### config.mk
export PLATFORM = asap7
export DESIGN_NAME = pc_lut_prog_flat
export DESIGN_NICKNAME = d
export VERILOG_FILES = /design/src/rtl/pc_lut_prog_if.sv /design/src/rtl/pc_lut_prog.sv /design/src/flat_wrapper.sv
export SDC_FILE = /design/constraint.sdc
export NUM_CORES = 1
export LEC_CHECK = 0
export ABC_AREA = 1
export BUFFER_PORTS_ARGS = -buffer_cell BUFx2_ASAP7_75t_R
export CAP_MARGIN = 20
export CORE_ASPECT_RATIO = 1.5
export CORE_MARGIN = 1
export CORE_UTILIZATION = 60
export CORNER = TC
export CTS_CLUSTER_DIAMETER = 5
export CTS_CLUSTER_SIZE = 12
export DETAILED_ROUTE_END_ITERATION = 7
export GPL_TIMING_DRIVEN = 0
export HOLD_SLACK_MARGIN = 2.0
export PLACE_DENSITY_LB_ADDON = 0.15
export SLEW_MARGIN = 20
export SYNTH_ARGS = -nofsm -noshare
export SYNTH_HDL_FRONTEND = slang
export SYNTH_SLANG_ARGS = --single-unit
### constraint.sdc
# times in ps, capacitances in fF
create_clock -name clk -period 575 [get_ports clk]
set_clock_uncertainty 10 [all_clocks]
set_input_delay 86.25 -clock clk [delete_from_list [all_inputs] [get_ports clk]]
set_output_delay 86.25 -clock clk [all_outputs]
set_load 2 [all_outputs]
### src/rtl/pc_lut_prog_if.sv
// Bus bundle for the programmable branch-target table: the write port, the lookup port and status.
// The master side is the fetch/loader logic and the slave side is the table itself.
interface pc_lut_prog_if #(
   parameter int D = 12,
   parameter int A = 5
);
   logic         wr_valid;
   logic         wr_ready;
   logic [A-1:0] wr_addr;
   logic [D-1:0] wr_target;
   logic         wr_rel;
   logic         lk_valid;
   logic [A-1:0] lk_addr;
   logic [D-1:0] pc;
   logic         lk_done;
   logic         lk_hit;
   logic [D-1:0] next_pc;
   logic         busy;

   modport master (
      output wr_valid, wr_addr, wr_target, wr_rel, lk_valid, lk_addr, pc,
      input  wr_ready, lk_done, lk_hit, next_pc, busy
   );

   modport slave (
      input  wr_valid, wr_addr, wr_target, wr_rel, lk_valid, lk_addr, pc,
      output wr_ready, lk_done, lk_hit, next_pc, busy
   );
endinterface

### src/rtl/pc_lut_prog.sv
// Programmable branch-target table with a post-reset invalidation sweep and a 1-cycle registered lookup.
// Define PC_LUT_WRITE_FWD_EN to forward a same-cycle write to a lookup of the same address.
module pc_lut_prog #(
   parameter int D = 12,
   parameter int A = 5
) (
   input  logic         clk,
   input  logic         reset,
   pc_lut_prog_if.slave bus
);
   localparam int DEPTH = 2**A;

   typedef enum logic {S_CLEAR, S_RUN} state_t;

   state_t           r_state;
   state_t           w_state_next;
   logic [A-1:0]     r_idx;
   logic [A-1:0]     w_idx_next;
   logic [DEPTH-1:0] r_valid;
   logic [D:0]       r_mem [DEPTH];
   logic             r_lk_done;
   logic             r_lk_hit;
   logic [D-1:0]     r_next_pc;

   logic             w_wr_acc;
   logic             w_ent_valid;
   logic             w_ent_rel;
   logic [D-1:0]     w_ent_tgt;
   logic             w_hit;
   logic [D-1:0]     w_npc;

   always_ff @(posedge clk) begin
      if (reset) begin
         r_state <= S_CLEAR;
         r_idx   <= '0;
      end else begin
         r_state <= w_state_next;
         r_idx   <= w_idx_next;
      end
   end

   always_comb begin
      w_state_next = r_state;
      w_idx_next   = r_idx;
      if (r_state == S_CLEAR) begin
         w_idx_next = r_idx + 1'b1;
         if (&r_idx) begin
            w_state_next = S_RUN;
         end
      end
   end

   assign bus.busy     = (r_state == S_CLEAR);
   assign bus.wr_ready = (r_state == S_RUN);
   assign w_wr_acc     = bus.wr_valid && bus.wr_ready && !reset;

   // Valid bits are flops so the sweep can clear one per cycle while the payload lives in LUT RAM.
   generate
      for (genvar gi = 0; gi < DEPTH; gi++) begin : g_valid
         always_ff @(posedge clk) begin
            if (r_state == S_CLEAR && r_idx == A'(gi)) begin
               r_valid[gi] <= 1'b0;
            end else if (w_wr_acc && bus.wr_addr == A'(gi)) begin
               r_valid[gi] <= 1'b1;
            end
         end
      end
   endgenerate

   always_ff @(posedge clk) begin
      if (w_wr_acc) begin
         r_mem[bus.wr_addr] <= {bus.wr_rel, bus.wr_target};
      end
   end

   always_comb begin
      w_ent_valid              = r_valid[bus.lk_addr];
      {w_ent_rel, w_ent_tgt}   = r_mem[bus.lk_addr];
`ifdef PC_LUT_WRITE_FWD_EN
      if (w_wr_acc && bus.wr_addr == bus.lk_addr) begin
         w_ent_valid = 1'b1;
         w_ent_rel   = bus.wr_rel;
         w_ent_tgt   = bus.wr_target;
      end
`endif
      // Lookups during the sweep always miss, whatever the stale valid bit says.
      w_hit = (r_state == S_RUN) && w_ent_valid;
      w_npc = bus.pc;
      if (w_hit) begin
         w_npc = w_ent_rel ? (bus.pc + w_ent_tgt) : w_ent_tgt;
      end
   end

   always_ff @(posedge clk) begin
      if (reset) begin
         r_lk_done <= 1'b0;
         r_lk_hit  <= 1'b0;
         r_next_pc <= '0;
      end else begin
         r_lk_done <= bus.lk_valid;
         if (bus.lk_valid) begin
            r_lk_hit  <= w_hit;
            r_next_pc <= w_npc;
         end
      end
   end

   assign bus.lk_done = r_lk_done;
   assign bus.lk_hit  = r_lk_hit;
   assign bus.next_pc = r_next_pc;
endmodule

### src/flat_wrapper.sv
// flat-port wrapper written by rule: the top's interface ports become plain ports
module pc_lut_prog_flat 
#(
   parameter int D = 12,
   parameter int A = 5
)
  (clk, reset, bus_wr_valid, bus_wr_addr, bus_wr_target, bus_wr_rel, bus_lk_valid, bus_lk_addr, bus_pc, bus_wr_ready, bus_lk_done, bus_lk_hit, bus_next_pc, bus_busy);
  pc_lut_prog_if #(.D(D), .A(A)) bus_i ();
  input  logic clk;
  input  logic reset;
  input wire logic [$bits(bus_i.wr_valid)-1:0] bus_wr_valid;
  input wire logic [$bits(bus_i.wr_addr)-1:0] bus_wr_addr;
  input wire logic [$bits(bus_i.wr_target)-1:0] bus_wr_target;
  input wire logic [$bits(bus_i.wr_rel)-1:0] bus_wr_rel;
  input wire logic [$bits(bus_i.lk_valid)-1:0] bus_lk_valid;
  input wire logic [$bits(bus_i.lk_addr)-1:0] bus_lk_addr;
  input wire logic [$bits(bus_i.pc)-1:0] bus_pc;
  output wire logic [$bits(bus_i.wr_ready)-1:0] bus_wr_ready;
  output wire logic [$bits(bus_i.lk_done)-1:0] bus_lk_done;
  output wire logic [$bits(bus_i.lk_hit)-1:0] bus_lk_hit;
  output wire logic [$bits(bus_i.next_pc)-1:0] bus_next_pc;
  output wire logic [$bits(bus_i.busy)-1:0] bus_busy;
  assign bus_i.wr_valid = bus_wr_valid;
  assign bus_i.wr_addr = bus_wr_addr;
  assign bus_i.wr_target = bus_wr_target;
  assign bus_i.wr_rel = bus_wr_rel;
  assign bus_i.lk_valid = bus_lk_valid;
  assign bus_i.lk_addr = bus_lk_addr;
  assign bus_i.pc = bus_pc;
  assign bus_wr_ready = bus_i.wr_ready;
  assign bus_lk_done = bus_i.lk_done;
  assign bus_lk_hit = bus_i.lk_hit;
  assign bus_next_pc = bus_i.next_pc;
  assign bus_busy = bus_i.busy;
  pc_lut_prog #(.D(D), .A(A)) u_core (.clk(clk), .reset(reset), .bus(bus_i));
endmodule
[Word-level counts from Yosys, hierarchy flattened]
Memory sizes are Yosys's and may differ from the RTL's.
Cells that the tools add are included.
Storage, ports and cells
  register bits: 52
  bits in writable memories: 416
  bits in latches: 0
  output and inout bits: 16
  word-level logic and storage cells: 183
  bits of input ports: 39
  bits in read-only memories: 0
  memories kept: 1
Operators by class
  reduce and logical (&&, ||, !) cells: 71
  div/mod/pow operators: 0
  $mul: 0
  equality and inequality tests: 62
  $add $sub $neg: 2
  multiplexer cells: 8
  bitwise logic cells: 1
  order comparisons: 1
  shifts and indexed selects: 0
Memory list
  u_core.r_mem: words 32, bits a word 13, rd ports 1, clocked after memory_dff 0, write ports 1, line pc_lut_prog.sv:20  | logic [D:0] r_mem [DEPTH];
Operator list (number)
  $eq A5 B5 Y1 const B: 32
  $eq A5 B4 Y1 const B: 16
  $logic_and A1 B1 Y1: 67
  $eq A5 B3 Y1 const B: 8
  $mux W12: 2
  $eq A5 B2 Y1 const B: 4
  $add A12 B12 Y12: 1
  $eq A5 B1 Y1 const B: 2
  $logic_not A5 Y1: 2
  $lt A5 B6 Y1 const B: 1
  $add A5 B1 Y5 const B: 1
  $bmux W1 S5: 1
  $mux W1: 5
  $reduce_and A5 Y1: 1
  $logic_not A1 Y1: 1
  $not A1 Y1: 1

[Longest topological paths before layout]
Gate-level depths: netlist of run 1.
  word-level depth: 4
  gate-level depth with buffers: 20
  depth with buffers taken out: 17

[Least setup slack after synthesis of run 1]
OpenSTA, ideal clock, no wires.
  path kind: input to register
  start: input port bus_lk_addr[0]
  end: register u_core.r_next_pc[8], in the netlist u_core.bus.next_pc[8]
  data required time: 544.4 ps
  path slack: 111.1 ps
  setup time: 20.6 ps
  buffers on the path: 3
  stages: 20
  arrival time: 433.4 ps
  path through: BUFx6f INVx5 BUFx12f BUFx6f NOR2x1 OAI21x1 AOI21x1 OAI21x1 INVx1 OAI21x1 AND2x4 FAx1 INVx1 NOR3x1 INVx2 NAND2x1 AOI21x1 AND2x2 OAI21x1 AOI21x1
Between the ends
  cells in the longest elaborated chain, start to end: 4
  elaborated cells on any way between the ends: 7
  those cells by class: 1 x add/sub; 4 x mux; 1 x reduce/logical; 1 x memory
RTL lines
  start: declaration: line flat_wrapper.sv:16  | input wire logic [$bits(bus_i.lk_addr)-1:0] bus_lk_addr;
  $mem_v2 Z32 W13 / $bmux W1 S5 (equally long branches)
  $add A12 B12 Y12 / $mux W1 (equally long branches): line pc_lut_prog.sv:90, pc_lut_prog.sv:77
  $mux W12 / $logic_and A1 B1 Y1 (equally long branches): line pc_lut_prog.sv:90, pc_lut_prog.sv:87
  $mux W12 *: line pc_lut_prog.sv:89  | if (w_hit) begin
  end signal: assignment: line pc_lut_prog.sv:103  | r_next_pc <= w_npc;
  end: declaration: line pc_lut_prog.sv:23  | logic [D-1:0] r_next_pc;
Mark *: on every way between the ends. The rest lies on a longest branch, timed or not. The select of a mux whose other input is x is not followed.
A chain may end at the register's enable or synchronous reset.

[Worst setup path after layout of run 1]
  start: register u_core.r_state, in the netlist u_core.bus.wr_ready
  end: memory u_core.r_mem[13][8] in the netlist's numbering
Between the ends
  cells in the longest elaborated chain, start to end: 4
RTL lines
  start: declaration: line pc_lut_prog.sv:15  | state_t r_state;
  start signal: assignment: line pc_lut_prog.sv:37  | r_state <= w_state_next;
  $logic_and A1 B1 Y1 (2 in a row): line pc_lut_prog.sv:55  | assign w_wr_acc = bus.wr_valid && bus.wr_ready && !reset;
  $mux W1: line pc_lut_prog.sv:71  | if (w_wr_acc) begin
  $mux W1 (not written as such): line pc_lut_prog.sv:72  | r_mem[bus.wr_addr] <= {bus.wr_rel, bus.wr_target};
  end: declaration: line pc_lut_prog.sv:20
Every way passes these cells.

==> reports/metrics.yaml, run 1 <==
placed_design:
  place.gp.congestion: 0.688
  port_buffers: 47
  place_area_um2: 362
  dp_hpwl_um: 8400
  post-place-ws_ps: 35.7
sta:
  layout_setup_ws_ps: 117
  min_period_ps: 458
  rsz0062_at_grt: "no"
  setup_viol: 0
  maxSlewHeadroom_pct: 57.1
  max_freq_mhz: 2180
  slew_violations: 0
  final-hold-violation-count: 0
  tightest_slew_ps: 137
  totalNegativeSetupSlack_ps: 0
  finalCritPeriodShare_pct: 79.6
cts:
  cts_buffers: 51
  clockRootBuffer: "BUFx8"
  htreeDepth: 2
  holdBufCountCts: 2
  cts.sinks: 468
  clock_latency_ps: 103
  clkTransAtPathRegs_ps: 13
  cts_tree: "done"
  cts_setup_buffers: 0
  clk_path_buf_depth: 3
  cts_resized: 0
global_routing:
  first_global_vias: 24200
  gr-total-overflow: 0
  grt_pass1_wl_um: 15700
  grt_usage_pct: 19.4
  grt_max_degree: 13
yosys:
  ys_seq_area_share_pct: 38.7
  ys_warn_count: 1
  synthTopCellsByCount: "AO21x1, DFFHQNx1, NOR2x1"
  synth_top_area_share_pct: 38.7
  async_flop_share_pct: 0
  yosysMostFrequentCell: "AO21x1"
  synth_area_um2: 352
  syn_nets: 2918
  synth_seq_cells: 468
  netlist_instances: 2878
  ys_top_cells_by_area: "DFFHQNx1, AO21x1, NOR2x1, AOI21x1, OAI21x1"
  avgSynthCellArea_um2: 0.122
  ys_types: 36
  synth_top_cell_by_area: "DFFHQNx1"
  synth_top_flop_cell: "DFFHQNx1"
floorplan:
  rows: 109
  dieHeight_um: 31.7
  start_util_pct: 60.7
  ios: 55
  core_um2: 580
  die-area_um2: 690
  fp.dieW_um: 21.8
setup_path:
  cp_slowest_stage_delay_ps: 64
  cp_max_fo: 10
  reg2reg_to: "u_core.r_mem[13][8]$_DFFE_PP_"
  cp_common_cell: "BUFx2"
  crit_end: "u_core.r_mem[13][8]$_DFFE_PP_"
  cpMaxStageDelayCell: "NOR2x1"
  crit_buf_inv: 5
  timing.rr.start: "u_core.bus.wr_ready$_SDFF_PP0_"
  critPathArrivalTime_ps: 536
  cp_num_cells: 10
  startpoint: "u_core.bus.wr_ready$_SDFF_PP0_"
  end_kind: "register"
  rrSetupSlack_ps: 117
  critPathTopFamily: "buffers and inverters"
  r2r_cells: 10
  worstSetupStartpointType: "register"
  path_cells: "BUFx2, INVx2, AND3x1, AND2x2, BUFx2, INVx2, NOR2x1, BUFx2, NOR2x1, AO21x1"
  required_ps: 653
  criticalPathCategory: "register to register"
route:
  vias: 27600
  wire_per_inst_um: 3.53
  first_iter_violations: 540
  postRouteWirelength_um: 11400
  drtPass1Iterations: 4
  vias_per_cell: 8.56
  ant_nets: 0
  drc: 0
power:
  power.density_nw_per_um2: 6260
  power_w: 0.00240
  ir_drop_v: 0.00323
  p_leak_nw: 347
cells_and_area:
  n_fill_cell: 3174
  area_delta_synth_final_pct: 8.63
  nNetsFinal: 3020
  final_cell_area_um2: 383
  num_antenna_cells: 0
  utilization_pct: 66.0
  drive_gt1_share_pct: 17.5
hold_path:
  hold_start: "bus_wr_target[9]"
  hp-class: "primary input to register"
run:
  max_cap_viol_count: 0
run_status:
  status: "finished, final reports clean"
-- worst min-delay path by stage --
stage | end | slack, ps | cells past startpoint
global route | u_core.r_mem[19][9]$_DFFE_PP_ | 5 | 2
finish | u_core.r_mem[19][9]$_DFFE_PP_ | 8 | 2
global placement | u_core.r_mem[4][7]$_DFFE_PP_ | 56 | 2
floorplan | u_core.r_mem[8][7]$_DFFE_PP_ | 54 | 2
detailed placement | u_core.r_mem[4][0]$_DFFE_PP_ | 55 | 2
CTS | u_core.r_mem[19][9]$_DFFE_PP_ | 4 | 2
-- stage by stage --
stage          hold slack, ps  instances
3_3_place_gp             55.6       3143
3_5_place_dp             55.4       3143
4_1_cts                  4.40       3222
5_1_grt                  4.70       3222
6_report                 8.44       3222
2_1_floorplan            53.8       2878
-- registers in the layout, summed over array words and instances (netlist names) --
| register | cells |
|---|---|
| u_core.bus.wr_ready | 1 |
| u_core.bus.next_pc | 12 |
| u_core.bus.lk_done | 1 |
| u_core.r_valid | 32 |
| u_core.r_mem | 416 |
| u_core.bus.lk_hit | 1 |
| u_core.r_idx | 5 |
-- report_power, final --
group	total, W	switching, W	internal [W]
combinational	0.000272	0.000180	0.0000917
clock	0.00115	0.000420	0.000730
sequential	0.000974	0.00000144	0.000972
-- layer usage --
metal	GRT usage, %	wire length (µm)	part of all wire, %
M4	5.22	1480	13
M7	0.259	18	0.16
M6	0	14	0.12
M3	43.3	5920	52
M2	38.5	3330	29
M5	6.77	621	5.5
-- area by class of cell --
| cell class | count | area (µm²) | area share (%) |
|---|---|---|---|
| Buffer | 220 | 19.4 | 5.08 |
| Multi-Input combinational cell | 1931 | 185 | 48.3 |
| Clock buffer | 71 | 19.9 | 5.19 |
| Timing Repair Buffer | 49 | 3.57 | 0.934 |
| Inverter | 259 | 11.5 | 3.00 |
| Tap cell | 218 | 6.36 | 1.66 |
| Clock inverter | 6 | 0.612 | 0.160 |
| Sequential cell | 468 | 136 | 35.7 |
-- cells by family (layout without fill, tap and decap cells) --
| family | after synthesis | in the layout | synth area share, % |
|---|---|---|---|
| and+or+nand+nor | 843 | 843 | 21.3 |
| buffers and inverters | 479 | 605 | 8.78 |
| adders and majority gates | 1 | 1 | 0.0580 |
| AOI/OAI and AO/OA | 1079 | 1079 | 30.7 |
| DFF | 468 | 468 | 38.7 |
| xor gates and xnor gates | 8 | 8 | 0.368 |
-- layout by cell type, fill, tap and decap left out, types with 4 or more instances in the layout --
cell type,n
AO21x1,613
DFFHQNx1,468
NOR2x1,446
INVx1,252
AOI21x1,206
BUFx2,201
NAND2x1,191
OAI21x1,150
AND3x1,95
OA21x2,64
BUFx16f,48
BUFx3,35
AND2x2,32
OR3x1,30
OA22x2,30
OR2x2,26
BUFx6f,18
BUFx4f,15
NAND3x1,11
OA211x2,6
AO32x1,6
XOR2x2,6
INVx2,5
BUFx12f,5
BUFx8,5
BUFx10,5
INVx5,4
NOR2x2,4
AOI211x1,4
BUFx24,4
No activity file was read; power rests on OpenSTA's default activity.
==> run 2: changes to the inputs <==
Clock period 575 ps to 440 ps, I/O delays scaled along.
==> reports/metrics.yaml, run 2 (synthesis results as in run 1) <==
run_status:
  status: "complete, but fails checks"
  violations: "negative setup slack"
power:
  power.density_nw_per_um2: 8060  # +29%
  p_leak_nw: 349  # +0.62%
  pwr-share-seq_pct: 41.0  # +0.4 points
  p_comb_share_pct: 11.6  # +0.2 points
  p_int_w: 0.00231  # +29%
  swShare_pct: 25.5  # +0.42 points
  clockPowerShare_pct: 47.4  # -0.6 points
  power.net_switching_w: 0.000792  # +32%
  ir_drop_v: 0.00499  # +54%
global_routing:
  m2_usage_pct: 38.8  # +0.39 points
  grt_usage_pct: 20.0  # +0.62 points
  top_usage_layer: "M3"
  grt.m3_usage_pct: 44.0  # +0.67 points
  grt_use_m4_pct: 6.31  # +1.1 points
  first_global_vias: 24300  # +0.47%
  grt_pass1_wl_um: 16100  # +2.4%
  gr-total-overflow: 0  # unchanged
  grt_max_degree: 13  # unchanged
route:
  ant_nets: 0  # unchanged
  first_iter_violations: 682  # +26%
  drc: 0  # unchanged
  drtPass1Iterations: 6  # +2
  vias: 28000  # +1.6%
  vias_per_cell: 8.64  # +0.95%
  wire_per_inst_um: 3.61  # +2.2%
  postRouteWirelength_um: 11700  # +2.8%
setup_path:
  critPathArrivalTime_ps: 523  # -13 ps
  crit_buf_inv: 5  # unchanged
  critPathTopFamily: "buffers and inverters"
  cp_max_fo: 10  # unchanged
  path_cells: "BUFx2, INVx2, AND3x1, AND2x2, BUFx2, INVx3, NOR2x2, BUFx2, OA22x2"
  criticalPathCategory: "register to register"
  end_kind: "register"
  required_ps: 517  # -135 ps
  cpMaxStageDelayCell: "BUFx2"
  cp_slowest_stage_delay_ps: 56  # -8 ps
  cp_common_cell: "BUFx2"
  worstSetupStartpointType: "register"
floorplan:
  dieHeight_um: 31.7  # unchanged
  ios: 55  # unchanged
  fp.dieW_um: 21.8  # unchanged
  start_util_pct: 60.7  # unchanged
  rows: 109  # unchanged
  die-area_um2: 690  # unchanged
  core_um2: 580  # unchanged
sta:
  min_period_ps: 445  # -12.8 ps
  tightest_slew_ps: 102  # -35.0 ps
  maxSlewHeadroom_pct: 68.1  # +11 points
  max_freq_mhz: 2250  # +2.9%
  totalNegativeSetupSlack_ps: -17.6  # -17.6 ps
  slew_violations: 0  # unchanged
  layout_setup_ws_ps: -5.20  # -122 ps
  setup_viol: 6  # +6
  final-hold-violation-count: 0  # unchanged
  finalCritPeriodShare_pct: 101  # +22 points
cts:
  clockRootBuffer: "BUFx8"
  htreeDepth: 2  # unchanged
  cts_setup_buffers: 0  # unchanged
  clk_path_buf_depth: 3  # unchanged
  clkTransAtPathRegs_ps: 14  # about the same
  cts.sinks: 468  # unchanged
  cts_buffers: 51  # unchanged
  clock_latency_ps: 104  # about the same
  cts_tree: "done"
placed_design:
  dp_hpwl_um: 8500  # +1.2%
  dp_cells: 3143  # unchanged
  post-place-ws_ps: -78.0  # -114 ps
  place.gp.congestion: 0.646  # -6.0%
  port_buffers: 47  # unchanged
cells_and_area:
  regMostFlops: "u_core.r_mem"
  drive_gt1_share_pct: 18.7  # +1.2 points
  stdcell_count: 3242  # +0.62%
  largest_register_ffs: 416  # unchanged
  layout_commonest_cell: "AO21x1"
  num_antenna_cells: 0  # unchanged
  final_cell_mix: "AO21x1, DFFHQNx1, NOR2x1"
  area_delta_synth_final_pct: 9.28
  nNetsFinal: 3041  # +0.70%
run:
  max_cap_viol_count: 0  # unchanged
hold_path:
  hp-class: "primary input to register"
[run 2: cell count changes in the layout (fill, tap and decap cells not counted), moves of 2 or more]
cell | previous run | this run
NOR2x1 | 446 | 428
NOR2x2 | 4 | 22
BUFx3 | 35 | 49
BUFx2 | 201 | 207
INVx3 | 2 | 7
INVx2 | 5 | 3
[run 2: worst register-to-register path, stage delays in order (launching register included)]
cell	delay (ps)
DFFHQNx1	52
BUFx2	34
INVx2	21
AND3x1	51
AND2x2	36
BUFx2	36
INVx3	39
NOR2x2	50
BUFx2	64
OA22x2	36
[run 2: power groups by stage]
stage                     combinational [W]  sequential, W  clock, W
after floorplan                    0.000269        0.00130         0
after global placement             0.000344        0.00130         0
after detailed placement           0.000347        0.00130         0
after CTS                          0.000351        0.00127   0.00145
after global routing               0.000366        0.00127   0.00150
final                              0.000361        0.00127   0.00147
[run 2: per-layer routing]
layer  wire length, µm  vias to the layer above  part of all wire [%]
M7                  24                        -                  0.20
M6                   4                        4                 0.034
M5                 722                        8                   6.2
M4                1700                      455                    15
M3                5990                     2650                    51
M2                3260                    15200                    28
M1                   -                     9692                     -
[run 2: timing repair]
| item | CTS | global route |
|---|---|---|
| endpoints found under the setup margin | 123 | 165 |
| pin swaps | 0 | 3 |
| hold endpoints to repair | 28 | 1 |
| hold buffers | 22 | 1 |
| resized for setup | 9 | 24 |
[run 2: stage by stage]
step                utilization [%]  power (W)  hold slack, ps  area [µm²]
finish                         66.4    0.00310            4.45         385
floorplan                         -    0.00157            53.8         352
global placement               62.4    0.00165            55.6         362
CTS                            66.2    0.00308            2.33         384
global route                   66.4    0.00313            2.12         385
detailed placement             62.4    0.00165            55.6         362
[run 2: final timing paths]
kind | end | slack (ps) | cells after the start | start
setup reg to reg | u_core.r_valid[5]$_SDFFE_PP0P_ | -5 | 9 | u_core.bus.wr_ready$_SDFF_PP0_
hold / removal | u_core.bus.next_pc[10]$_SDFFE_PP0P_ | 4 | 4 | bus_pc[10]
hold reg to reg | u_core.bus.next_pc[9]$_SDFFE_PP0P_ | 56 | 2 | u_core.bus.next_pc[9]$_SDFFE_PP0P_
setup / recovery | u_core.r_valid[5]$_SDFFE_PP0P_ | -5 | 9 | u_core.bus.wr_ready$_SDFF_PP0_
[run 2: final cells by class]
class	count	area (µm²)
Inverter	259	11.5
Buffer	220	19.6
Tap cell	218	6.36
Timing Repair Buffer	70	5.10
Sequential cell	468	136
Clock inverter	9	0.816
Clock buffer	67	19.0
Multi-Input combinational cell	1931	186
Fill cell	3139	195
==> run 3: changes to the inputs <==
Clock period 440 ps to 550 ps, I/O delays scaled along.
==> reports/metrics.yaml, run 3 (synthesis results as in run 1) <==
run_status:
  status: "finished, final reports clean"
power:
  power.density_nw_per_um2: 6550  # -19%
  power_w: 0.00251  # -19%
  p_leak_nw: 347  # -0.60%
  ir_drop_v: 0.00340  # -32%
sta:
  tightest_slew_ps: 142  # +39.8 ps
  layout_setup_ws_ps: 93.7  # +98.9 ps
  min_period_ps: 456  # +11.1 ps
  setup_viol: 0  # -6
  finalCritPeriodShare_pct: 83.0  # -18 points
  slew_violations: 0  # unchanged
  rsz0062_at_grt: "no"
  totalNegativeSetupSlack_ps: 0  # +17.6 ps
  maxSlewHeadroom_pct: 55.6  # -12 points
  final-hold-violation-count: 0  # unchanged
  max_freq_mhz: 2190  # -2.4%
  hold_ws_ps: 8.37  # +3.93 ps
cells_and_area:
  regMostFlops: "u_core.r_mem"
  area_delta_synth_final_pct: 8.66
  final_cell_mix: "AO21x1, DFFHQNx1, NOR2x1"
  final_cell_area_um2: 383  # -0.57%
  seqCellArea_um2: 136  # unchanged
  layout_commonest_cell: "AO21x1"
  nNetsFinal: 3021  # -0.66%
  largest_register_ffs: 416  # unchanged
  multiInputGateArea_um2: 185  # -0.60%
  drive_gt1_share_pct: 17.5  # -1.1 points
  n_fill_cell: 3174  # +1.1%
  num_antenna_cells: 0  # unchanged
setup_path:
  cp_max_fo: 10  # unchanged
  required_ps: 628  # +111 ps
  end_kind: "register"
  rrSetupSlack_ps: 94  # +99 ps
  critPathArrivalTime_ps: 534  # +12 ps
  criticalPathCategory: "register to register"
  worstSetupStartpointType: "register"
cts:
  cts.sinks: 468  # unchanged
  cts_tree: "done"
  clockRootBuffer: "BUFx8"
  cts_buffers: 51  # unchanged
  clock_latency_ps: 103  # about the same
  clkTransAtPathRegs_ps: 12  # -2 ps
  htreeDepth: 2  # unchanged
  clk_path_buf_depth: 3  # unchanged
placed_design:
  dp_hpwl_um: 8400  # -1.2%
  place.gp.congestion: 0.688  # +6.4%
  place_area_um2: 362  # about the same
  port_buffers: 47  # unchanged
  post-place-ws_ps: 14.4  # +92.4 ps
route:
  first_iter_violations: 533  # -22%
  drc: 0  # unchanged
  wl_m4_um: 1500  # -12%
  postRouteWirelength_um: 11400  # -2.7%
  vias: 27700  # -1.0%
  ant_nets: 0  # unchanged
  drtPass1Iterations: 6  # unchanged
  wl_m3_um: 5900  # -1.6%
  vias_per_cell: 8.60  # -0.41%
  wire_per_inst_um: 3.54  # -2.1%
  wl_m2_um: 3330  # +1.9%
floorplan:
  dieHeight_um: 31.7  # unchanged
  core_um2: 580  # unchanged
  start_util_pct: 60.7  # unchanged
  fp.dieW_um: 21.8  # unchanged
  rows: 109  # unchanged
  die-area_um2: 690  # unchanged
  ios: 55  # unchanged
global_routing:
  grt_pass1_wl_um: 15700  # -2.3%
  grt_max_degree: 13  # unchanged
  gr-total-overflow: 0  # unchanged
  grt_usage_pct: 19.4  # -0.62 points
  first_global_vias: 24200  # -0.47%
run:
  max_cap_viol_count: 0  # unchanged
hold_path:
  hp-class: "primary input to register"
run 3: report_power, final:
group | leakage (nW) | internal (W) | switching [W]
sequential | 100 | 0.00102 | 0.00000151
clock | 31.8 | 0.000764 | 0.000440
combinational | 215 | 0.0000959 | 0.000188
total | 347 | 0.00188 | 0.000629
run 3: timing repair:
action / 4_1_cts / 5_1_grt
setup buffers: 0 / 0
endpoints found under the hold margin: 4 / 0
gates resized for setup: 0 / 0
hold buffers: 3 / 0
run 3: metal layers:
metal | vias up | share of wire [%] | GRT usage (%)
M1 | 9652 | - | -
M2 | 15100 | 29 | 38.5
M3 | 2525 | 52 | 43.3
M4 | 395 | 13 | 5.22
M5 | 4 | 5.7 | 6.77
M6 | 2 | 0.026 | 0
M7 | - | 0.16 | 0.259
run 3: area by class of cell:
| class | count | share of cell area, % |
|---|---|---|
| multi-input combinational | 1931 | 48.3 |
| inverter | 259 | 3.00 |
| timing repair buffer | 50 | 0.952 |
| clock inverter | 6 | 0.160 |
| buffer | 220 | 5.07 |
| sequential | 468 | 35.7 |
| clock buffer | 71 | 5.19 |
| tap | 218 | 1.66 |
run 3: critical path, stage by stage (launching register included):
cell and delay [ps]:
DFFHQNx1 51, BUFx2 34, INVx2 18, AND3x1 43, AND2x2 29, BUFx2 33
INVx2 32, NOR2x1 63, BUFx2 62, NOR2x1 22, AO21x1 25
run 3: final timing paths:
check / start / end / cells after the start
setup / recovery: u_core.bus.wr_ready$_SDFF_PP0_ / u_core.r_mem[13][8]$_DFFE_PP_ / 10
hold / removal: reset / u_core.bus.lk_done$_SDFF_PP0_ / 3
setup reg to reg: u_core.bus.wr_ready$_SDFF_PP0_ / u_core.r_mem[13][8]$_DFFE_PP_ / 10
hold reg to reg: u_core.r_mem[4][7]$_DFFE_PP_ / u_core.r_mem[4][7]$_DFFE_PP_ / 2
run 3: per-stage QoR:
step           std cells  util [%]
6_report            3223      66.0
5_1_grt             3223      66.0
4_1_cts             3223      66.0
3_5_place_dp        3143      62.4
3_3_place_gp        3143      62.4
2_1_floorplan       2878         -
